The PDK used here is ASAP7 with modified .lib files: the timing, capacitance and power values were changed, while the .lef, .gds and wire RC files are unchanged. All results below are for the modified .lib, and differ from what the original PDK gives.

[src/rtl/pe_traffic_node.sv]
// -----------------------------------------------------------------------------
// pe_traffic_node
//
// Processing element that sits on a router's local port. It injects
// single-flit packets under credit-based flow control and sinks ejected flits,
// exposing the last received payload and a running receive count. Used as the
// traffic source/sink for NoC bring-up and regression.
//
// Flit format (20 bits):
//   [19:18] dest cluster, [17:16] dest local, [15:0] payload
//   payload [15:12] = source ID {my_cluster, my_local}, [11:0] = sequence no.
//
// Parameters:
//   CREDITS   depth of the router's local input buffer (initial/max credits)
//   NUM_PKTS  packets injected per start pulse (1..4095)
//   GAP       idle cycles between successive injections (0..255)
//
// Ports:
//   clk         system clock, rising edge
//   rst         asynchronous active-low reset
//   my_cluster  this node's cluster ID
//   my_local    this node's local ID
//   start       one-cycle pulse starting an injection run (IDLE/DONE only)
//   datain      ejected flit from the router
//   in_valid    datain valid; accepted every cycle, never backpressured
//   ci          credit return, one pulse per freed router slot
//   dataout     injected flit (holds its value when out_valid is low)
//   out_valid   dataout valid
//   read        payload of the last accepted received flit
//   rx_count    received-flit counter, wraps 4095 -> 0
//   done        high while the injector is in DONE
//   credit_err  sticky: ci arrived while credits were already full
//   misroute    (PE_CHECK_EN only) sticky: a received flit was not addressed
//               to this node, or claims this node as its source
//
// Build option:
//   PE_CHECK_EN  when defined, adds the misroute port and its checker.
// -----------------------------------------------------------------------------
module pe_traffic_node #(
    parameter int CREDITS  = 4,
    parameter int NUM_PKTS = 16,
    parameter int GAP      = 3
) (
    input  logic        clk,
    input  logic        rst,
    input  logic [1:0]  my_cluster,
    input  logic [1:0]  my_local,
    input  logic        start,
    input  logic [19:0] datain,
    input  logic        in_valid,
    input  logic        ci,
    output logic [19:0] dataout,
    output logic        out_valid,
    output logic [15:0] read,
    output logic [11:0] rx_count,
    output logic        done,
    output logic        credit_err
`ifdef PE_CHECK_EN
    ,
    output logic        misroute
`endif
);

    // -------------------------------------------------------------------------
    // Constants
    // -------------------------------------------------------------------------
    localparam int CW = $clog2(CREDITS + 1);

    localparam logic [CW-1:0] CRED_MAX  = CW'(CREDITS);
    localparam logic [CW-1:0] CRED_ONE  = CW'(1);
    localparam logic [11:0]   SEQ_LAST  = 12'(NUM_PKTS - 1);
    localparam logic [7:0]    GAP_LOAD  = 8'(GAP);

    localparam logic [1:0] ST_IDLE = 2'd0;
    localparam logic [1:0] ST_SEND = 2'd1;
    localparam logic [1:0] ST_GAP  = 2'd2;
    localparam logic [1:0] ST_DONE = 2'd3;

    // -------------------------------------------------------------------------
    // State
    // -------------------------------------------------------------------------
    logic [1:0]    r_state;
    logic [CW-1:0] r_credits;
    logic [11:0]   r_seq;
    logic [3:0]    r_dest;
    logic [7:0]    r_gap;
    logic [19:0]   r_dataout;
    logic          r_out_valid;
    logic          r_credit_err;
    logic [15:0]   r_read;
    logic [11:0]   r_rx_count;

    // -------------------------------------------------------------------------
    // Combinational decode
    // -------------------------------------------------------------------------
    logic [3:0] w_own_id;
    logic       w_start_ok;
    logic       w_send;
    logic       w_last;
    logic [3:0] w_dest_inc;
    logic [3:0] w_dest_next;
    logic [1:0] w_state_next;

    assign w_own_id   = {my_cluster, my_local};
    assign w_start_ok = start && ((r_state == ST_IDLE) || (r_state == ST_DONE));

    // A send happens on the SEND-state edge whenever at least one router slot
    // is free; the flit becomes visible on dataout the following cycle.
    assign w_send = (r_state == ST_SEND) && (r_credits != '0);
    assign w_last = (r_seq == SEQ_LAST);

    // Advance the destination, skipping our own ID so we never target self.
    assign w_dest_inc  = r_dest + 4'd1;
    assign w_dest_next = (w_dest_inc == w_own_id) ? (r_dest + 4'd2) : w_dest_inc;

    // NOTE: every signal assigned in always_comb gets a default first so that
    // no path leaves it unassigned, which would otherwise infer a latch.
    always_comb begin
        w_state_next = r_state;
        case (r_state)
            ST_IDLE: begin
                if (w_start_ok) w_state_next = ST_SEND;
            end
            ST_SEND: begin
                if (w_send) begin
                    if (w_last)          w_state_next = ST_DONE;
                    else if (GAP == 0)   w_state_next = ST_SEND;
                    else                 w_state_next = ST_GAP;
                end
            end
            ST_GAP: begin
                // Counter was loaded with GAP on the send edge; leaving at 1
                // yields exactly GAP idle output cycles between flits.
                if (r_gap <= 8'd1) w_state_next = ST_SEND;
            end
            ST_DONE: begin
                if (w_start_ok) w_state_next = ST_SEND;
            end
            default: w_state_next = ST_IDLE;
        endcase
    end

    // -------------------------------------------------------------------------
    // Injection FSM and datapath
    // -------------------------------------------------------------------------
    // NOTE: sequential state uses non-blocking assignments so every register
    // samples the pre-edge values, independent of statement order.
    always_ff @(posedge clk or negedge rst) begin
        if (!rst) begin
            r_state     <= ST_IDLE;
            r_seq       <= '0;
            r_dest      <= '0;
            r_gap       <= '0;
            r_dataout   <= '0;
            r_out_valid <= 1'b0;
        end else begin
            r_state     <= w_state_next;
            r_out_valid <= 1'b0;

            if (w_start_ok) begin
                r_seq  <= '0;
                r_dest <= w_own_id + 4'd1;
            end else if (w_send) begin
                r_dataout   <= {r_dest, w_own_id, r_seq};
                r_out_valid <= 1'b1;
                r_seq       <= r_seq + 12'd1;
                r_dest      <= w_dest_next;
                r_gap       <= GAP_LOAD;
            end else if (r_state == ST_GAP) begin
                r_gap <= r_gap - 8'd1;
            end
        end
    end

    // -------------------------------------------------------------------------
    // Credit counter: send consumes, ci returns; both together cancel out.
    // Credits survive a DONE -> SEND restart; only reset refills them.
    // -------------------------------------------------------------------------
    always_ff @(posedge clk or negedge rst) begin
        if (!rst) begin
            r_credits    <= CRED_MAX;
            r_credit_err <= 1'b0;
        end else begin
            if (w_send && !ci) begin
                r_credits <= r_credits - CRED_ONE;
            end else if (ci && !w_send) begin
                if (r_credits == CRED_MAX) r_credit_err <= 1'b1;
                else                       r_credits    <= r_credits + CRED_ONE;
            end
        end
    end

    // -------------------------------------------------------------------------
    // Receive path: independent of injection, never backpressures.
    // -------------------------------------------------------------------------
    always_ff @(posedge clk or negedge rst) begin
        if (!rst) begin
            r_read     <= '0;
            r_rx_count <= '0;
        end else if (in_valid) begin
            r_read     <= datain[15:0];
            r_rx_count <= r_rx_count + 12'd1;
        end
    end

`ifdef PE_CHECK_EN
    // Flag flits addressed elsewhere or claiming to originate from this node.
    logic r_misroute;
    logic w_bad_flit;

    assign w_bad_flit = (datain[19:16] != w_own_id) || (datain[15:12] == w_own_id);

    always_ff @(posedge clk or negedge rst) begin
        if (!rst) begin
            r_misroute <= 1'b0;
        end else if (in_valid && w_bad_flit) begin
            r_misroute <= 1'b1;
        end
    end

    assign misroute = r_misroute;
`endif

    // -------------------------------------------------------------------------
    // Outputs
    // -------------------------------------------------------------------------
    assign dataout    = r_dataout;
    assign out_valid  = r_out_valid;
    assign read       = r_read;
    assign rx_count   = r_rx_count;
    assign done       = (r_state == ST_DONE);
    assign credit_err = r_credit_err;

endmodule

[config.mk]
export PLATFORM = asap7
export DESIGN_NAME = pe_traffic_node
export DESIGN_NICKNAME = d
export VERILOG_FILES = /design/src/rtl/pe_traffic_node.sv
export SDC_FILE = /design/constraint.sdc
export NUM_CORES = 1
export LEC_CHECK = 0
export ABC_AREA = 1
export BC_NLDM_LIB_FILES = /design/modified/asap7sc7p5t_AO_RVT_FF_nldm_211120.lib /design/modified/asap7sc7p5t_INVBUF_RVT_FF_nldm_220122.lib /design/modified/asap7sc7p5t_OA_RVT_FF_nldm_211120.lib /design/modified/asap7sc7p5t_SIMPLE_RVT_FF_nldm_211120.lib /design/modified/asap7sc7p5t_SEQ_RVT_FF_nldm_220123.lib
export BUFFER_PORTS_ARGS = -buffer_cell BUFx2_ASAP7_75t_R
export CORE_ASPECT_RATIO = 0.9
export CORE_MARGIN = 0.75
export CORE_UTILIZATION = 40
export CORNER = BC
export CTS_BUF_LIST = BUFx8_ASAP7_75t_R
export DETAILED_ROUTE_END_ITERATION = 16
export PLACE_DENSITY_LB_ADDON = 0.15
export SYNTH_ARGS = -nofsm -noshare
export SYNTH_HDL_FRONTEND = slang
export SYNTH_SLANG_ARGS = --single-unit
export TNS_END_PERCENT = 30
[constraint.sdc]
# times in ps, capacitances in fF
create_clock -name clk -period 440 [get_ports clk]
set_input_delay 22 -clock clk [delete_from_list [all_inputs] [get_ports clk]]
set_output_delay 22 -clock clk [all_outputs]
set_load 2 [all_outputs]
[asap7_excerpts/config.mk]
# From asap7/config.mk (excerpt)
# A value set with ?= is a default, which the design's own settings replace.
export DONT_USE_CELLS          = *x1p*_ASAP7* *xp*_ASAP7*
export DONT_USE_CELLS          += SDF* ICG*
export PLACE_DENSITY ?= 0.60
export MIN_ROUTING_LAYER       ?= M2
export MIN_CLK_ROUTING_LAYER   ?= M4
export MAX_ROUTING_LAYER       ?= M7
[asap7_excerpts/tech.lef]
# From asap7/lef/asap7_tech_1x_201209.lef (excerpt)
LAYER M1
  TYPE ROUTING ;
  DIRECTION VERTICAL ;
  PITCH 0.036 ;
  WIDTH 0.018 ;
END M1
LAYER M2
  TYPE ROUTING ;
  DIRECTION HORIZONTAL ;
  WIDTH 0.018 ;
  PITCH 0.045 0.036 ;
END M2
LAYER M3
  TYPE ROUTING ;
  DIRECTION VERTICAL ;
  PITCH 0.036 ;
  WIDTH 0.018 ;
END M3
LAYER M4
  TYPE ROUTING ;
  DIRECTION HORIZONTAL ;
  PITCH 0.048 ;
  WIDTH 0.024 ;
END M4
LAYER M5
  TYPE ROUTING ;
  DIRECTION VERTICAL ;
  PITCH 0.048 ;
  WIDTH 0.024 ;
END M5
LAYER M6
  TYPE ROUTING ;
  DIRECTION HORIZONTAL ;
  PITCH 0.064 ;
  WIDTH 0.032 ;
END M6
LAYER M7
  TYPE ROUTING ;
  DIRECTION VERTICAL ;
  PITCH 0.064 ;
  WIDTH 0.032 ;
  TYPE ROUTING ;
  DIRECTION VERTICAL ;
END M7
# From asap7/lef/asap7sc7p5t_28_R_1x_220121a.lef (excerpt)
SITE asap7sc7p5t
  CLASS CORE ;
  SIZE 0.054 BY 0.270 ;
END asap7sc7p5t
[asap7_excerpts/setRC.tcl]
# From asap7/setRC.tcl (excerpt)
# kohm/um and fF/um, for estimates until the routed wires are extracted.
set_layer_rc -layer M2 -resistance 4.62311E-02 -capacitance 1.84542E-01
set_layer_rc -layer M3 -resistance 3.63251E-02 -capacitance 1.53955E-01
set_layer_rc -layer M4 -resistance 2.03083E-02 -capacitance 1.89434E-01
set_layer_rc -layer M5 -resistance 1.93005E-02 -capacitance 1.71593E-01
set_layer_rc -layer M6 -resistance 1.18619E-02 -capacitance 1.76146E-01
set_layer_rc -layer M7 -resistance 1.25311E-02 -capacitance 1.47030E-01
set_wire_rc -signal -resistance 3.23151E-02 -capacitance 1.73323E-01
set_wire_rc -clock -resistance 5.13971E-02 -capacitance 1.44549E-01
[asap7_excerpts/modified/cells.lib]
/* modified .lib: these are not the original PDK's values */
/* An excerpt, not the whole library; the values are the modified ones that the flow read. It holds,
   for a selection of cell families, the type with the most instances after synthesis of run 1. Some
   cells of the worst setup path after layout of run 1 are included. Delay tables are given for some
   arcs of that path, cut to the rows and columns near its slews and loads. Of an arc's conditions,
   only those that set its delay on the path are kept. The other tables are samples, cut to their
   first index points. Units and nominal conditions, the same in each file, are given once.
   Everything else is left out. */
/* /design/modified/asap7sc7p5t_AO_RVT_FF_nldm_211120.lib (modified) */
library (asap7sc7p5t_AO_RVT_FF_nldm_211120) {
  delay_model : table_lookup;
  capacitive_load_unit (1,ff);
  leakage_power_unit : "1pW";
  time_unit : "1ps";
  voltage_unit : "1V";
  input_threshold_pct_fall : 50;
  input_threshold_pct_rise : 50;
  nom_voltage : 0.77;
  output_threshold_pct_fall : 50;
  output_threshold_pct_rise : 50;
  slew_lower_threshold_pct_fall : 10;
  slew_lower_threshold_pct_rise : 10;
  slew_upper_threshold_pct_fall : 90;
  slew_upper_threshold_pct_rise : 90;
  lu_table_template (delay_template_7x7_x1) {
    variable_1 : input_net_transition;
    variable_2 : total_output_net_capacitance;
  }
  cell (AO21x1_ASAP7_75t_R) {
    area : 0.08748;
    leakage_power () {
      value : 120.562;
    }
    pin (Y) {
      direction : output;
      function : "(A1 * A2) + (B)";
    }
    pin (A1) {
      direction : input;
      capacitance : 0.706809;
    }
    pin (A2) {
      direction : input;
      capacitance : 0.722957;
    }
    pin (B) {
      direction : input;
      capacitance : 0.723288;
    }
  }
  cell (AOI22x1_ASAP7_75t_R) {
    area : 0.1458;
    pin (Y) {
      direction : output;
      function : "(!A1 * !B1) + (!A1 * !B2) + (!A2 * !B1) + (!A2 * !B2)";
      timing () {
        related_pin : "A1";
        timing_sense : negative_unate;
        timing_type : combinational;
        when : "(A2 * !B1 * B2)";
        cell_rise (delay_template_7x7_x1) {
          index_1 ("20, 40");
          index_2 ("0.72, 1.44, 2.88");
          values ( \
            "18.6685, 21.7735, 27.0085", \
            "24.3322, 28.2258, 34.9959" \
          );
        }
      }
    }
    pin (A1) {
      direction : input;
      capacitance : 1.36676;
    }
    pin (A2) {
      direction : input;
      capacitance : 1.52185;
    }
    pin (B1) {
      direction : input;
      capacitance : 1.25764;
    }
    pin (B2) {
      direction : input;
      capacitance : 1.42336;
    }
  }
}
/* /design/modified/asap7sc7p5t_INVBUF_RVT_FF_nldm_220122.lib (modified) */
library (asap7sc7p5t_INVBUF_RVT_FF_nldm_211120) {
  lu_table_template (delay_template_7x7_x1) {
    variable_1 : input_net_transition;
    variable_2 : total_output_net_capacitance;
  }
  power_lut_template (power_template_7x7_x1) {
    variable_1 : input_transition_time;
    variable_2 : total_output_net_capacitance;
  }
  cell (BUFx2_ASAP7_75t_R) {
    area : 0.0729;
    leakage_power () {
      value : 58.2757;
    }
    pin (Y) {
      direction : output;
      function : "A";
    }
    pin (A) {
      direction : input;
      capacitance : 0.565501;
    }
  }
  cell (BUFx3_ASAP7_75t_R) {
    area : 0.08748;
    pin (Y) {
      direction : output;
      function : "A";
      timing () {
        related_pin : "A";
        timing_sense : positive_unate;
        timing_type : combinational;
        cell_fall (delay_template_7x7_x1) {
          index_1 ("20, 40");
          index_2 ("11.52, 23.04");
          values ( \
            "27.829, 37.5474", \
            "33.1012, 42.8657" \
          );
        }
      }
    }
    pin (A) {
      direction : input;
      capacitance : 0.679643;
    }
  }
  cell (INVx1_ASAP7_75t_R) {
    area : 0.04374;
    leakage_power () {
      value : 30.9854;
    }
    pin (Y) {
      direction : output;
      function : "!A";
      internal_power () {
        related_pin : "A";
        rise_power (power_template_7x7_x1) {
          index_1 ("5, 10, 20");
          index_2 ("0.72, 1.44, 2.88");
          values ( \
            "0.19202, 0.197763, 0.202475", \
            "0.184883, 0.188339, 0.191837", \
            "0.187376, 0.188726, 0.189853" \
          );
        }
      }
    }
    pin (A) {
      direction : input;
      capacitance : 0.560647;
    }
  }
  cell (INVx2_ASAP7_75t_R) {
    area : 0.05832;
    pin (Y) {
      direction : output;
      function : "!A";
      timing () {
        related_pin : "A";
        timing_sense : negative_unate;
        timing_type : combinational;
        cell_rise (delay_template_7x7_x1) {
          index_1 ("20, 40, 80");
          index_2 ("5.76, 11.52, 23.04");
          values ( \
            "15.5221, 22.9995, 37.7744", \
            "20.7369, 29.7365, 44.7906", \
            "27.8644, 40.0404, 58.255" \
          );
        }
      }
    }
    pin (A) {
      direction : input;
      capacitance : 1.08277;
    }
  }
}
/* /design/modified/asap7sc7p5t_OA_RVT_FF_nldm_211120.lib (modified) */
library (asap7sc7p5t_OA_RVT_FF_nldm_211120) {
  lu_table_template (delay_template_7x7_x1) {
    variable_1 : input_net_transition;
    variable_2 : total_output_net_capacitance;
  }
  cell (OAI21x1_ASAP7_75t_R) {
    area : 0.11664;
    leakage_power () {
      value : 120.878;
    }
    pin (Y) {
      direction : output;
      function : "(!A1 * !A2) + (!B)";
      timing () {
        related_pin : "A1";
        timing_sense : negative_unate;
        timing_type : combinational;
        cell_rise (delay_template_7x7_x1) {
          index_1 ("5, 10");
          index_2 ("0.72, 1.44, 2.88");
          values ( \
            "9.14892, 11.448, 15.8964", \
            "10.9554, 13.2185, 17.6804" \
          );
        }
      }
    }
    pin (A1) {
      direction : input;
      capacitance : 0.917015;
    }
    pin (A2) {
      direction : input;
      capacitance : 0.798401;
    }
    pin (B) {
      direction : input;
      capacitance : 1.02038;
    }
  }
}
/* /design/modified/asap7sc7p5t_SIMPLE_RVT_FF_nldm_211120.lib (modified) */
library (asap7sc7p5t_SIMPLE_RVT_FF_nldm_250407) {
  lu_table_template (delay_template_7x7) {
    variable_1 : input_net_transition;
    variable_2 : total_output_net_capacitance;
  }
  power_lut_template (power_template_7x7) {
    variable_1 : input_transition_time;
    variable_2 : total_output_net_capacitance;
  }
  cell (AND3x1_ASAP7_75t_R) {
    area : 0.08748;
    cell_leakage_power : 50.941;
    leakage_power () {
      value : 50.941;
    }
    pin (Y) {
      direction : output;
      function : "(A * B * C)";
      timing () {
        related_pin : "A";
        timing_sense : positive_unate;
        timing_type : combinational;
        cell_rise (delay_template_7x7) {
          index_1 ("5, 10, 20");
          index_2 ("0.72, 1.44");
          values ( \
            "23.4102, 27.215", \
            "25.2765, 29.0601", \
            "28.976, 32.7795" \
          );
        }
      }
    }
    pin (A) {
      direction : input;
      capacitance : 0.58799;
    }
    pin (B) {
      direction : input;
      capacitance : 0.551202;
    }
    pin (C) {
      direction : input;
      capacitance : 0.580875;
    }
  }
  cell (NAND2x1_ASAP7_75t_R) {
    area : 0.08748;
    cell_leakage_power : 106.613;
    leakage_power () {
      value : 106.613;
    }
    pin (Y) {
      direction : output;
      function : "(!A) + (!B)";
      timing () {
        related_pin : "A";
        timing_sense : negative_unate;
        timing_type : combinational;
        cell_rise (delay_template_7x7) {
          index_1 ("40, 80");
          index_2 ("0.72, 1.44, 2.88, 5.76");
          values ( \
            "21.935, 26.0316, 33.09, 44.5417", \
            "30.094, 35.4674, 44.7639, 59.7387" \
          );
        }
      }
    }
    pin (A) {
      direction : input;
      capacitance : 0.852394;
    }
    pin (B) {
      direction : input;
      capacitance : 0.853634;
    }
  }
  cell (NOR2x1_ASAP7_75t_R) {
    area : 0.08748;
    cell_leakage_power : 57.3411;
    leakage_power () {
      value : 57.3411;
    }
    pin (Y) {
      direction : output;
      function : "(!A * !B)";
      timing () {
        related_pin : "B";
        timing_sense : negative_unate;
        timing_type : combinational;
        cell_fall (delay_template_7x7) {
          index_1 ("40, 80, 160");
          index_2 ("2.88, 5.76");
          values ( \
            "17.8066, 25.4131", \
            "23.0142, 33.0915", \
            "29.8854, 43.1026" \
          );
        }
      }
      internal_power () {
        related_pin : "B";
        rise_power (power_template_7x7) {
          index_1 ("5, 10, 20");
          index_2 ("0.72, 1.44");
          values ( \
            "0.611916, 0.626057", \
            "0.596193, 0.607921", \
            "0.593415, 0.599365" \
          );
        }
      }
    }
    pin (A) {
      direction : input;
      capacitance : 0.99139;
    }
    pin (B) {
      direction : input;
      capacitance : 1.00481;
    }
  }
  cell (OR4x1_ASAP7_75t_R) {
    area : 0.10206;
    cell_leakage_power : 64.1927;
    leakage_power () {
      value : 64.1927;
    }
    pin (Y) {
      direction : output;
      function : "(A) + (B) + (C) + (D)";
      timing () {
        related_pin : "A";
        timing_sense : positive_unate;
        timing_type : combinational;
        cell_rise (delay_template_7x7) {
          index_1 ("5, 10, 20");
          index_2 ("0.72, 1.44, 2.88");
          values ( \
            "12.5864, 15.1851, 20.0589", \
            "14.3848, 16.9866, 21.8746", \
            "16.8637, 19.5175, 24.4471" \
          );
        }
      }
    }
    pin (A) {
      direction : input;
      capacitance : 0.538683;
    }
    pin (B) {
      direction : input;
      capacitance : 0.503189;
    }
    pin (C) {
      direction : input;
      capacitance : 0.502114;
    }
    pin (D) {
      direction : input;
      capacitance : 0.516963;
    }
  }
  cell (TIEHIx1_ASAP7_75t_R) {
    area : 0.04374;
    cell_leakage_power : 0.614041;
    leakage_power () {
      value : 0.614041;
    }
    pin (H) {
      direction : output;
      function : "1";
    }
  }
  cell (XOR2x2_ASAP7_75t_R) {
    area : 0.16038;
    cell_leakage_power : 132.485;
    leakage_power () {
      value : 132.485;
    }
    pin (Y) {
      direction : output;
      function : "(A * !B) + (!A * B)";
      timing () {
        related_pin : "A";
        timing_sense : non_unate;
        timing_type : combinational;
        cell_rise (delay_template_7x7) {
          index_1 ("20, 40, 80");
          index_2 ("1.44, 2.88");
          values ( \
            "29.7591, 32.6029", \
            "33.8997, 36.7211", \
            "39.9731, 42.8021" \
          );
        }
      }
    }
    pin (A) {
      direction : input;
      capacitance : 0.726953;
    }
    pin (B) {
      direction : input;
      capacitance : 0.78967;
    }
  }
}
/* /design/modified/asap7sc7p5t_SEQ_RVT_FF_nldm_220123.lib (modified) */
library (asap7sc7p5t_SEQ_RVT_FF_nldm_220123) {
  lu_table_template (delay_template_7x7) {
    variable_1 : input_net_transition;
    variable_2 : total_output_net_capacitance;
  }
  power_lut_template (passive_power_template_7x1) {
    variable_1 : input_transition_time;
  }
  cell (DFFASRHQNx1_ASAP7_75t_R) {
    area : 0.37908;
    leakage_power () {
      value : 232.619;
    }
    pin (QN) {
      direction : output;
      function : "IQN";
      timing () {
        related_pin : "CLK";
        timing_sense : non_unate;
        timing_type : rising_edge;
        cell_fall (delay_template_7x7) {
          index_1 ("10, 20, 40");
          index_2 ("2.88, 5.76, 11.52");
          values ( \
            "73.8906, 88.6251, 112.394", \
            "78.1816, 92.9169, 116.682", \
            "84.5122, 99.2594, 123.039" \
          );
        }
      }
    }
    pin (CLK) {
      direction : input;
      capacitance : 0.568562;
      internal_power () {
        when : "(!D * !RESETN * !SETN * !QN)";
        rise_power (passive_power_template_7x1) {
          index_1 ("5, 10, 20");
          values ( \
            "0.25422, 0.250542, 0.246979" \
          );
        }
      }
    }
    pin (D) {
      direction : input;
      capacitance : 0.704475;
    }
    pin (RESETN) {
      direction : input;
      capacitance : 0.907287;
    }
    pin (SETN) {
      direction : input;
      capacitance : 1.31584;
    }
    ff (IQN,IQNN) {
      clear : "!SETN";
      clocked_on : "CLK";
      next_state : "!D";
      preset : "!RESETN";
    }
  }
}
# results with the modified .lib
Word level (Yosys, flattened, before mapping). Cells that the tools add are included.

Shift operators: 0. Reduce and logical (&&, ||, !) cells: 18. Eq/ne operators: 10. Muxes and demuxes: 17. Add/subtract/negate cells: 8. Magnitude comparators: 1. Multiply operators: 0. Bitwise gates (word level): 2. Div/mod/pow operators: 0.

Operators with widths (number): 12-bit by 1-bit adder with 12-bit output (second input constant) (2); 12-bit 2-to-1 mux (2); 8-bit 2-to-1 mux (2); 12-bit by 4-bit == test with 1-bit output (second input constant) (1); 4-bit 2-to-1 mux (3); 3-bit 2-to-1 mux (3); 4-bit by 1-bit adder with 4-bit output (second input constant) (2); 8-bit by 1-bit less-or-equal comparator with 1-bit output (second input constant) (1); 8-bit by 1-bit subtractor with 8-bit output (second input constant) (1); 2-bit 2-to-1 mux (3); 2-bit != test (second input constant) (3); 2-bit case mux with 3 select lines (1); 2-bit AND reduction (3); 3-bit AND reduction (2); 2-bit nonzero test (3); 4-bit by 2-bit adder with 4-bit output (second input constant) (1); 2-bit == test (second input constant) (2); 4-bit == test (1); 1-bit logical AND (4); 3-bit by 1-bit adder with 3-bit output (second input constant) (1); 3-bit == test (second input constant) (1); 1-bit 2-to-1 mux (3); 3-bit nonzero test (1); 3-bit by 1-bit subtractor with 3-bit output (second input constant) (1); 7 further kinds (9).

Output and inout bits: 51. Input port bits: 29. Memory bits (writable): 0. Bits in latches: 0. Flip-flop bits (word level): 79. ROM bits: 0. Logic and storage cells: 66. Memories: 0.

Logic depth before layout (Yosys ltp). Gate-level depths: netlist of run 1.

Depth in word-level cells: 6. Gate-level depth with buffers: 13. Depth with buffers taken out: 12.

Worst setup path after synthesis of run 1. No wires, ideal clock.

Kind: reg2reg. From: register r_state[1]. To: register r_seq[2]. Path slack: 174.4 ps. Cell stages (with the launch flop): 7. Library setup time: 22.6 ps. Clock period less this slack: 265.6 ps. Path buffers: 1. Data arrival time: 243.0 ps. Cell sequence: DFFASRHQNx1 > NAND2x1 > AOI21x1 > INVx2 > BUFx2 > OA21x2 > OA21x2.

Word-level cells in the longest chain between the ends: 4. Elaborated cells between the ends (all ways): 8.

RTL lines: start, declared (line 82) `logic [1:0] r_state;`; start signal, assigned (line 157) `r_state <= w_state_next;`; 2-bit == test / 2-bit zero test (equally long branches) (line 105) `assign w_start_ok = start && ((r_state == ST_IDLE) || (r_state == ST_DONE));`; 1-bit logical OR (line 105); 1-bit logical AND (line 105); 12-bit 2-to-1 mux / 2-bit nonzero test (equally long branches); end signal, assigned (line 166) `r_seq <= r_seq + 12'd1;`; end, declared (line 84) `logic [11:0] r_seq;`.

Several ways; a longest one is shown, not always the timed one. A chain may end at the register's enable or synchronous reset.

Worst setup path after layout of run 1.
From: register r_state[1]. To: register r_credits[2].

Word-level cells in the longest chain between the ends: 6. Elaborated cells between the ends (all ways): 9.

RTL lines: 2-bit by 1-bit == test with 1-bit output (*) (line 109) `assign w_send = (r_state == ST_SEND) && (r_credits != '0);`; 1-bit logical AND (*) (line 109); 1-bit zero test (line 186) `end else if (ci && !w_send) begin`; 1-bit logical AND (line 186); 2-bit nonzero test (no source line); 2-bit AND reduction (no source line); end signal, assigned (line 185) `r_credits <= r_credits - CRED_ONE;`; end signal, assigned (line 188) `else r_credits <= r_credits + CRED_ONE;`; end, declared (line 83) `logic [CW-1:0] r_credits;`.

Every way passes the cells marked *; elsewhere a longest branch is shown, timed or not.

The excerpt's cells in the synthesized netlist of run 1.
Instances and area: NOR2x1 (number 113, area 9.885 um^2); INVx1 (number 109, area 4.768 um^2); DFFASRHQNx1 (number 79, area 29.947 um^2); AO21x1 (number 42, area 3.674 um^2); XOR2x2 (number 22, area 3.528 um^2); OAI21x1 (number 18, area 2.100 um^2); NAND2x1 (number 17, area 1.487 um^2); BUFx2 (number 14, area 1.021 um^2); AND3x1 (number 6, area 0.525 um^2); OR4x1 (number 5, area 0.510 um^2); INVx2 (number 4, area 0.233 um^2); AOI22x1 (number 1, area 0.146 um^2); TIEHIx1 (number 1, area 0.044 um^2); other types (12) (number 53, area 7.319 um^2); all cells (number 484, area 65.187 um^2).

Worst setup path after layout of run 1, arc by arc. Extracted parasitics: loads include the wires, and delays are computed at the effective capacitance, not at the whole load.

Kind: reg2reg. Launch clock arrival: 44.7 ps.

Arcs: DFFASRHQNx1 (timing arc CLK -> QN, edge in and out rise -> fall, wire delay to the input 0.0 ps, slew at the input 14.9 ps, output load 3.49 fF, cell delay 79.0 ps, arrival at the output 123.7 ps); NAND2x1 (timing arc A -> Y, edge in and out fall -> rise, wire delay to the input 0.1 ps, slew at the input 46.7 ps, output load 2.45 fF, cell delay 32.7 ps, arrival at the output 156.5 ps); AOI21x1 (timing arc B -> Y, edge in and out rise -> fall, wire delay to the input 0.2 ps, slew at the input 37.0 ps, output load 1.50 fF, cell delay 18.2 ps, arrival at the output 174.9 ps); BUFx3 (timing arc A -> Y, edge in and out fall -> fall, wire delay to the input 0.1 ps, slew at the input 27.9 ps, output load 18.08 fF, cell delay 32.2 ps, arrival at the output 207.2 ps); INVx2 (timing arc A -> Y, edge in and out fall -> rise, wire delay to the input 2.3 ps, slew at the input 40.4 ps, output load 17.85 fF, cell delay 36.9 ps, arrival at the output 246.4 ps); NOR2x1 (timing arc B -> Y, edge in and out rise -> fall, wire delay to the input 1.9 ps, slew at the input 61.0 ps, output load 4.62 fF, cell delay 25.8 ps, arrival at the output 274.1 ps); AOI22x1 (timing arc A1 -> Y, edge in and out fall -> rise, wire delay to the input 0.2 ps, slew at the input 33.7 ps, output load 0.80 fF, cell delay 22.9 ps, arrival at the output 297.2 ps); XOR2x2 (timing arc A -> Y, edge in and out rise -> rise, wire delay to the input 0.1 ps, slew at the input 26.0 ps, output load 1.01 fF, cell delay 30.1 ps, arrival at the output 327.4 ps).

Data arrival time: 327.5 ps. Data required time: 466.2 ps. Path slack: 138.7 ps.

# results with the modified .lib
==> flow_summary.yaml, run 1 <==
setup_path:
  cp-end-kind: "flop"
  worst_ep_required_time_ps: 466
  crit_slowest_cell: "DFFASRHQNx1"
  max_stage_delay_ps: 79
  setup.worst_path.class: "reg -> reg"
  start_kind: "flop"
  cp_max_fo: 19
  critPathArrivalTime_ps: 328
  path_cells: "NAND2x1 -> AOI21x1 -> BUFx3 -> INVx2 -> NOR2x1 -> AOI22x1 -> XOR2x2"
yosys:
  syn_inst: 484
  synth.avg_cell_area_um2: 0.135
  synth-async-reset-ratio: 1.00
  ys_top_cells_by_count: "113 x NOR2x1, 109 x INVx1, 79 x DFFASRHQNx1"
  yosysSeqAreaShare: 0.459
  synth_cell_types: 25
  yosysTopAreaCellShare: 0.459
  netlist_area_um2: 65.2
  synth-seq-cells: 79
  yosys.area.top_type: "DFFASRHQNx1"
  ys_warn_count: 1
  synth.area.top_cells: "DFFASRHQNx1 46%, NOR2x1 15%, INVx1 7.3%"
  synth.most_common_cell: "NOR2x1"
  synth_ff_type: "DFFASRHQNx1"
place:
  numPortBuffers: 75
  placed_cells_incl_taps: 714
  dpl_cell_area_um2: 75.8
  place_congestion: 0.542
  dpl.hpwl_um: 816
global_route:
  grt_usage: 0.0718
  grt-ovfl-total: 0
  grt_pass1_vias: 4075
  grt_pass1_wl_um: 1880
  grt_max_degree: 51
die:
  dieArea_um2: 204
  rows: 44
  dieHeight_um: 13.6
  core_um2: 160
  io_pins: 80
  die_x_um: 15.0
  initial_core_util: 0.408
drt:
  vias_per_cell: 5.72
  drc: 0
  first_iter_violations: 98
  postRouteAntennaNets: 0
  wl_m2_um: 497
  wl_m4_um: 68
  routed_wl_um: 1130
  wl_m3_um: 519
  dr.pass1.iters: 2
  via_count: 4315
  detail_route.wl_per_cell_um: 1.49
sta:
  slew_headroom: 0.374
  rsz0062_at_grt: "no"
  timing.final.crit_share: 0.685
  tns_ps: 0
  whs_ps: -0.476
  maxSlewViolCount: 0
  hold_viol_final: 1
  fmax_mhz: 3320
  setup_viol: 0
  worst_pin_slew_ps: 200
  final.min_clock_period_ps: 301
  finClkSkew_ps: 2.57
pwr:
  power.switching_mw: 0.580
  power_density_mw_per_mm2: 16400
  fin_total_pwr_mw: 1.31
  max-vdd-ir-drop_mv: 3.85
  clockPowerShare: 0.186
  switching_share: 0.441
  p_int_mw: 0.735
  seqPwrFrac: 0.278
  p_comb_frac: 0.537
  leakagePower_nw: 39.8
clocking:
  cts.sinks: 79
  htreeDepth: 3
  cts_root_buf: "BUFx8"
  clk-insertion-delay-late_ps: 45
  cts.clk_slew.worst_paths_ps: 15
  cts_inserted_buffers: 9
  cts_max_path_buffers: 2
  cts_tree: "done"
finish:
  nNetsFinal: 690
  drive_above_1_share: 0.246
  fin_util: 0.502
  synthToLayoutAreaGrowth_pct: 23.1
  fin_cells: 754
  stdcell_area_um2: 80.3
  antenna_cells: 0
job:
  cap_viol_max_count: 0
hold_path:
  hp-class: "in -> async"
run_status:
  violations: "hold timing"
  outcome: "finished with violations"
[layout by cell type (no fill, tap or decap), types with 3 or more instances in the layout]
cell         instances
NOR2x1             113
INVx1              109
BUFx2               99
DFFASRHQNx1         79
TIEHIx1             79
AO21x1              42
NOR3x1              22
XOR2x2              22
OAI21x1             18
NAND2x1             17
OA21x2               9
BUFx8                9
AND3x1               6
OR4x1                5
INVx2                4
AND2x2               4
NAND3x1              4
BUFx3                4
AOI21x1              3
XNOR2x2              3
INVx3                3
[metal layers]
layer,global-route usage,vias up,share of wire
M2,0.171,2387,0.44
M4,0.0199,50,0.060
M1,-,1728,-
M3,0.135,150,0.46
M5,0.0276,0,0.037
M7,0,-,0
M6,0,0,0
[stage by stage]
step                hold slack, ps  setup slack, ps
floorplan                    -17.5              174
global placement              38.2              142
detailed placement            38.4              140
CTS                         0.0726              137
global route                 0.109              127
finish                      -0.476              139
[power groups by stage]
stage               registers (mW)  clock network (mW)  logic [mW]
floorplan                    0.347                   0       0.611
global placement             0.369                   0       0.699
detailed placement           0.370                   0       0.705
CTS                          0.366               0.249       0.712
global route                 0.374               0.257       0.743
finish                       0.365               0.244       0.705
[critical path: cells and delay by family (launching register included)]
family	cells	cell delay, ps
compound gates	2	41
xor+xnor	1	30
buf+inv	2	69
flops	1	79
simple gates	2	59
[final timing paths]
check / from / to / slack [ps] / depth (start not counted)
max in group asynchronous: rst / r_dest[0]$_DFFE_PN0P_ / 319 / 2
worst max-delay path: r_state[1]$_DFFE_PN0P_ / r_credits[2]$_DFFE_PN1P_ / 139 / 7
min in group clk: datain[15] / read[15]$_DFFE_PN0P_ / 2 / 3
worst max register to register: r_state[1]$_DFFE_PN0P_ / r_credits[2]$_DFFE_PN1P_ / 139 / 7
worst min register to register: r_state[1]$_DFFE_PN0P_ / r_state[1]$_DFFE_PN0P_ / 66 / 1
worst min-delay path: rst / r_gap[7]$_DFFE_PN0P_ / -0.5 / 1
[cells by family after synthesis]
logic type             count (synthesis)  share of synthesized area
XOR/XNOR                              25                     0.0615
other                                  1                   0.000671
AND/OR/NAND/NOR                      176                      0.269
AO/OA/AOI/OAI                         75                      0.115
buffers and inverters                128                     0.0946
flip-flops                            79                      0.459
[cell type report]
cell class	instances	area (um2)
Tie cell	79	3.46
Inverter	113	5.00
Multi-Input combinational cell	276	29.0
Tap cell	88	2.57
Sequential cell	79	29.9
Fill cell	891	79.5
Timing Repair Buffer	103	7.57
Clock buffer	9	1.57
Clock inverter	7	1.12
[flip-flops by register name, indices dropped and copies added (netlist names)]
signal	cells
r_gap	8
r_dest	4
read	16
r_credits	3
r_state	2
rx_count	12
credit_err	1
out_valid	1
dataout	20
r_seq	12
[what timing repair did]
item,4_1_cts,5_1_grt
hold buffers,22,2
setup buffers,0,0
gates resized for setup,0,0
endpoints found under the hold margin,21,2
Note: power is estimated with default switching activity, not from simulation.
==> run 2: changes to the inputs <==
--- a/config.mk
+++ b/config.mk
@@ -5,7 +5,7 @@
 export SDC_FILE = /design/constraint.sdc
 export NUM_CORES = 1
 export LEC_CHECK = 0
-export ABC_AREA = 1
+export ABC_AREA = 0
 export BC_NLDM_LIB_FILES = /design/modified/asap7sc7p5t_AO_RVT_FF_nldm_211120.lib /design/modified/asap7sc7p5t_INVBUF_RVT_FF_nldm_220122.lib /design/modified/asap7sc7p5t_OA_RVT_FF_nldm_211120.lib /design/modified/asap7sc7p5t_SIMPLE_RVT_FF_nldm_211120.lib /design/modified/asap7sc7p5t_SEQ_RVT_FF_nldm_220123.lib
 export BUFFER_PORTS_ARGS = -buffer_cell BUFx2_ASAP7_75t_R
 export CORE_ASPECT_RATIO = 0.9
==> constraint.sdc (replaced) <==
# times in ps, capacitances in fF
create_clock -name clk -period 270 [get_ports clk]
set_input_delay 13.5 -clock clk [delete_from_list [all_inputs] [get_ports clk]]
set_output_delay 13.5 -clock clk [all_outputs]
set_load 2 [all_outputs]
# results with the modified .lib
==> flow_summary.yaml, run 2 <==
pwr:
  fin_total_pwr_mw: 2.14
  power_density_mw_per_mm2: 28500
  max-vdd-ir-drop_mv: 7.69
  leakagePower_nw: 37.5
setup_path:
  crit_family: "simple AND/OR/NAND/NOR gates"
  cp_max_fo: 4
  timing.rr.start: "r_seq[2]$_DFFE_PN0P_"
  path_buf_inv: 0
  cp-end-kind: "flop"
  r2r-end: "r_seq[10]$_DFFE_PN0P_"
  worst_ep_required_time_ps: 294
  start_kind: "flop"
  crit_slowest_cell: "DFFASRHQNx1"
  setup.worst_path.class: "reg -> reg"
  critPathMostFrequentCell: "OR4x1"
  reg2reg_depth: 5
  path_cells: "OR4x1 -> OR4x1 -> OR5x1 -> NAND2x1 -> AND3x2"
  max_stage_delay_ps: 65
  r2r_setup_slack_ps: 6
  critPathArrivalTime_ps: 287
finish:
  most-common-layout-cells: "96 x BUFx2, 79 x DFFASRHQNx1, 79 x TIEHIx1, 63 x INVx1, 37 x AND2x2"
  fin_util: 0.519
  fillers: 814
  final_common_cell: "BUFx2"
  multi_input_area_um2: 24.6
  nNetsFinal: 621
  stdcell_area_um2: 75.0
  drive_above_1_share: 0.388
  largest_reg_flops: 20
  seq_area_um2: 29.9
  synthToLayoutAreaGrowth_pct: 27.9
  fin_cells: 679
  antenna_cells: 0
die:
  die_x_um: 14.3
  initial_core_util: 0.406
  core_um2: 145
  dieArea_um2: 185
  io_pins: 80
  dieHeight_um: 13.0
  rows: 42
drt:
  dr.pass1.iters: 3
  vias_per_cell: 6.10
  routed_wl_um: 1070
  via_count: 4143
  postRouteAntennaNets: 0
  detail_route.wl_per_cell_um: 1.57
  first_iter_violations: 200
  drc: 0
global_route:
  grt_max_degree: 35
  grt.m3_usage: 0.148
  grt_use_m4: 0.0308
  grt-ovfl-total: 0
  grt_pass1_vias: 3890
  grt_pass1_wl_um: 1760
  grt_usage: 0.0738
  grt_util_m2: 0.162
  grt_busiest_layer: "M2"
yosys:
  ys_top_cells_by_count: "79 x DFFASRHQNx1, 63 x INVx1, 39 x AND2x2"
  syn_inst: 396
  synth_cell_types: 34
  synth-async-reset-ratio: 1.00
  yosysSeqAreaShare: 0.511
  ys_warn_count: 1
  synth.area.top_cells: "DFFASRHQNx1 51%, AND2x2 5.8%, NAND2x1 4.9%"
  yosys.area.top_type: "DFFASRHQNx1"
  synth.most_common_cell: "DFFASRHQNx1"
  synth-seq-cells: 79
  synth.avg_cell_area_um2: 0.148
  yosysTopAreaCellShare: 0.511
  netlist_area_um2: 58.6
  synth_ff_type: "DFFASRHQNx1"
clocking:
  htreeDepth: 3
  cts.clk_slew.worst_paths_ps: 14
  cts.sinks: 79
  cts_root_buf: "BUFx8"
  clk-insertion-delay-late_ps: 45
  cts_max_path_buffers: 2
  cts_tree: "done"
  cts_inserted_buffers: 9
hold_path:
  min_path_cells: 3
  min_from: "my_local[0]"
  hp-class: "in -> reg"
  holdPathEnd: "r_dest[0]$_DFFE_PN0P_"
run_status:
  outcome: "finished clean"
sta:
  tns_ps: 0
  finClkSkew_ps: 3.31
  timing.final.crit_share: 0.977
  fmax_mhz: 3790
  slew_headroom: 0.609
  worst_pin_slew_ps: 125
  hold_viol_final: 0
  final.min_clock_period_ps: 264
  rsz0062_at_grt: "yes"
  setup_viol: 0
  maxSlewViolCount: 0
place:
  dpl_cell_area_um2: 71.3
  dpl.hpwl_um: 759
  place_congestion: 0.518
  numPortBuffers: 75
  placed_cells_incl_taps: 643
job:
  cap_viol_max_count: 0
## run 2: changes by cell type after synthesis, moves of 5 or more
cell / previous run / this run
AND2x2: 4 / 39
AND3x1: 6 / 17
AO21x1: 42 / 30
INVx1: 109 / 63
NAND2x1: 17 / 33
NOR2x1: 113 / 10
NOR3x1: 22 / 2
OA21x2: 9 / 18
OAI21x1: 18 / 7
OR2x2: 0 / 5
OR3x1: 0 / 13
XNOR2x2: 3 / 16
XOR2x2: 22 / 7
## run 2: layer usage
| layer | share of wire | wire length [um] | vias up |
|---|---|---|---|
| M7 | 0 | 0 | - |
| M3 | 0.49 | 528 | 189 |
| M2 | 0.40 | 426 | 2310 |
| M6 | 0 | 0 | 0 |
| M1 | - | - | 1587 |
| M4 | 0.068 | 73 | 57 |
| M5 | 0.037 | 40 | 0 |
## run 2: power breakdown
part / switching (mW) / leakage [nW] / internal [mW]
clock network: 0.168 / 1.18 / 0.194
logic: 0.554 / 25.4 / 0.684
registers: 0.0761 / 11.0 / 0.462
## run 2: worst reg2reg max path, delay by kind of cell (launching register included)
kind,cells,stage delay [ps]
flops,1,65
simple gates,5,178
## run 2: cells by family after synthesis
family | Yosys count | synth area share
xor+xnor | 25 | 0.0689
simple gates | 139 | 0.217
buf+inv | 80 | 0.0704
other cells | 1 | 0.000746
flops | 79 | 0.511
compound gates | 72 | 0.132
## run 2: cell type report
class | instances | share of cell area
Inverter | 64 | 0.0383
Clock inverter | 5 | 0.00525
Tie cell | 79 | 0.0461
Sequential cell | 79 | 0.400
Multi-Input combinational cell | 236 | 0.328
Tap cell | 84 | 0.0327
Clock buffer | 9 | 0.0210
Timing Repair Buffer | 123 | 0.129
## run 2: worst max-delay path by stage
| stage | end | depth (start not counted) | slack, ps | from |
|---|---|---|---|---|
| 3_3_place_gp | r_seq[7]$_DFFE_PN0P_ | 5 | 8 | r_seq[0]$_DFFE_PN0P_ |
| 3_5_place_dp | r_seq[7]$_DFFE_PN0P_ | 5 | 8 | r_seq[2]$_DFFE_PN0P_ |
| 6_report | r_seq[10]$_DFFE_PN0P_ | 5 | 6 | r_seq[2]$_DFFE_PN0P_ |
| 2_1_floorplan | r_seq[7]$_DFFE_PN0P_ | 5 | -4 | r_seq[0]$_DFFE_PN0P_ |
| 5_1_grt | r_seq[10]$_DFFE_PN0P_ | 5 | -0.7 | r_seq[3]$_DFFE_PN0P_ |
| 4_1_cts | r_seq[7]$_DFFE_PN0P_ | 5 | 4 | r_seq[2]$_DFFE_PN0P_ |
## run 2: repair_timing
item | 4_1_cts | 5_1_grt
endpoints found under the setup margin | 0 | 5
gates resized for setup | 0 | 2
setup buffers | 0 | 1
endpoints found under the hold margin | 47 | 0
hold buffers | 21 | 0
## run 2: per-stage QoR
| stage | setup WS, ps | hold WS [ps] |
|---|---|---|
| after floorplan | -4.04 | -26.0 |
| after global placement | 8.32 | 29.9 |
| after detailed placement | 7.69 | 30.0 |
| after CTS | 4.48 | 0.954 |
| after global routing | -0.685 | 1.72 |
| final | 6.28 | 0.603 |
==> run 3: changes to the inputs <==
--- a/config.mk
+++ b/config.mk
@@ -12,7 +12,7 @@
 export CORE_MARGIN = 0.75
 export CORE_UTILIZATION = 40
 export CORNER = BC
-export CTS_BUF_LIST = BUFx8_ASAP7_75t_R
+export CTS_BUF_LIST = BUFx2_ASAP7_75t_R
 export DETAILED_ROUTE_END_ITERATION = 16
 export PLACE_DENSITY_LB_ADDON = 0.15
 export SYNTH_ARGS = -nofsm -noshare
# results with the modified .lib
==> flow_summary.yaml, run 3 (same netlist as run 2, synthesis figures left out) <==
setup_path:
  critPathMostFrequentCell: "OR4x1"
  cp_max_fo: 4
  crit_slowest_cell: "DFFASRHQNx1"
  setup.worst_path.class: "reg -> reg"
  path_buf_inv: 0
  cp-end-kind: "flop"
  start_kind: "flop"
  path_cells: "OR4x1 -> OR4x1 -> OR5x1 -> NAND2x1 -> AND3x2"
  worst_ep_required_time_ps: 304
  critPathArrivalTime_ps: 303
  crit_family: "simple AND/OR/NAND/NOR gates"
  max_stage_delay_ps: 72
hold_path:
  hp-class: "in -> reg"
sta:
  fmax_mhz: 3730
  setup_viol: 0
  rsz0062_at_grt: "yes"
  hold_viol_final: 0
  tns_ps: 0
  slew_headroom: 0.612
  finClkSkew_ps: 4.78
  maxSlewViolCount: 0
  final.min_clock_period_ps: 268
  whs_ps: 2.64
  worst_pin_slew_ps: 124
  timing.final.crit_share: 0.994
clocking:
  cts_inserted_buffers: 9
  cts_max_path_buffers: 2
  htreeDepth: 3
  cts.sinks: 79
  cts_resized: 0
  cts.clk_slew.worst_paths_ps: 32
  cts_root_buf: "BUFx2"
  cts_tree: "done"
  clk-insertion-delay-late_ps: 53
finish:
  largest_reg_flops: 20
  most-common-layout-cells: "137 x BUFx2, 79 x DFFASRHQNx1, 79 x TIEHIx1, 63 x INVx1, 38 x AND2x2"
  final_common_cell: "BUFx2"
  synthToLayoutAreaGrowth_pct: 30.5
  fin_util: 0.529
  antenna_cells: 0
  nNetsFinal: 655
  drive_above_1_share: 0.421
place:
  place_congestion: 0.518
  dpl.hpwl_um: 759
  numPortBuffers: 75
drt:
  routed_wl_um: 1090
  first_iter_violations: 145
  vias_per_cell: 5.95
  drc: 0
  postRouteAntennaNets: 0
  detail_route.wl_per_cell_um: 1.53
  via_count: 4245
  dr.pass1.iters: 3
pwr:
  leakagePower_nw: 37.9
  clockPowerShare: 0.116
  p_comb_frac: 0.619
  switching_share: 0.392
  p_int_mw: 1.23
  seqPwrFrac: 0.265
  max-vdd-ir-drop_mv: 6.23
  fin_total_pwr_mw: 2.02
  power.switching_mw: 0.793
  power_density_mw_per_mm2: 26400
job:
  cap_viol_max_count: 0
die:
  rows: 42
  die_x_um: 14.3
  io_pins: 80
  initial_core_util: 0.406
  core_um2: 145
  dieHeight_um: 13.0
  dieArea_um2: 185
global_route:
  grt_pass1_vias: 4051
  grt-ovfl-total: 0
  grt_max_degree: 35
  grt_pass1_wl_um: 1800
  grt_usage: 0.0754
run_status:
  outcome: "finished clean"
[run 3: cell count changes in the layout (fill, tap and decap cells not counted), sizes merged]
cell,delta
BUF,+35
INV,-1
[run 3: area by class of cell]
type / instances / area [um2]
well taps: 84 / 2.45
clock inverters: 4 / 0.350
clock buffers: 10 / 0.729
flip-flops and latches: 79 / 29.9
repair buffers: 157 / 12.2
tie cells: 79 / 3.46
multi-input cells: 236 / 24.6
fillers: 810 / 68.0
inverters: 64 / 2.86
[run 3: final timing paths]
check	to	slack, ps	depth (start not counted)	from
worst min-delay path	r_credits[0]$_DFFE_PN0P_	3	5	ci
worst min register to register	rx_count[11]$_DFFE_PN0P_	55	2	rx_count[11]$_DFFE_PN0P_
max in group asynchronous	r_credits[0]$_DFFE_PN0P_	200	6	rst
min in group asynchronous	r_credits[2]$_DFFE_PN1P_	12	6	rst
worst max-delay path	r_seq[10]$_DFFE_PN0P_	2	5	r_seq[1]$_DFFE_PN0P_
worst max register to register	r_seq[10]$_DFFE_PN0P_	2	5	r_seq[1]$_DFFE_PN0P_
[run 3: timing repair]
| item | 4_1_cts | 5_1_grt |
|---|---|---|
| endpoints found under the hold margin | 59 | 0 |
| endpoints found under the setup margin | 0 | 7 |
| setup buffers | 0 | 4 |
| hold buffers | 52 | 0 |
[run 3: per-stage QoR]
stage	area, um2	setup WS (ps)	cells
after floorplan	62.1	-4.04	474
after global placement	71.3	8.32	643
after detailed placement	71.3	7.69	643
after CTS	76.2	0.305	709
after global routing	76.5	-4.80	713
final	76.5	1.73	713
[run 3: power by group through the flow]
stage / sequential, mW / clock [mW] / combinational [mW]
2_1_floorplan: 0.544 / 0 / 0.927
3_3_place_gp: 0.544 / 0 / 1.22
3_5_place_dp: 0.546 / 0 / 1.23
4_1_cts: 0.537 / 0.240 / 1.25
5_1_grt: 0.545 / 0.252 / 1.31
6_report: 0.536 / 0.234 / 1.25
[run 3: routing by layer]
layer | up-vias | routed length [um] | global-route usage
M7 | - | 0 | 0
M6 | 0 | 0 | 0
M5 | 2 | 46 | 0.0206
M4 | 56 | 71 | 0.0295
M3 | 197 | 535 | 0.152
M2 | 2335 | 436 | 0.167
M1 | 1655 | - | -
[run 3: worst min-delay path, stage by stage]
cell	delay (ps)
BUFx2	11
BUFx2	16
NOR2x1	11
OAI21x1	8
AND2x2	20
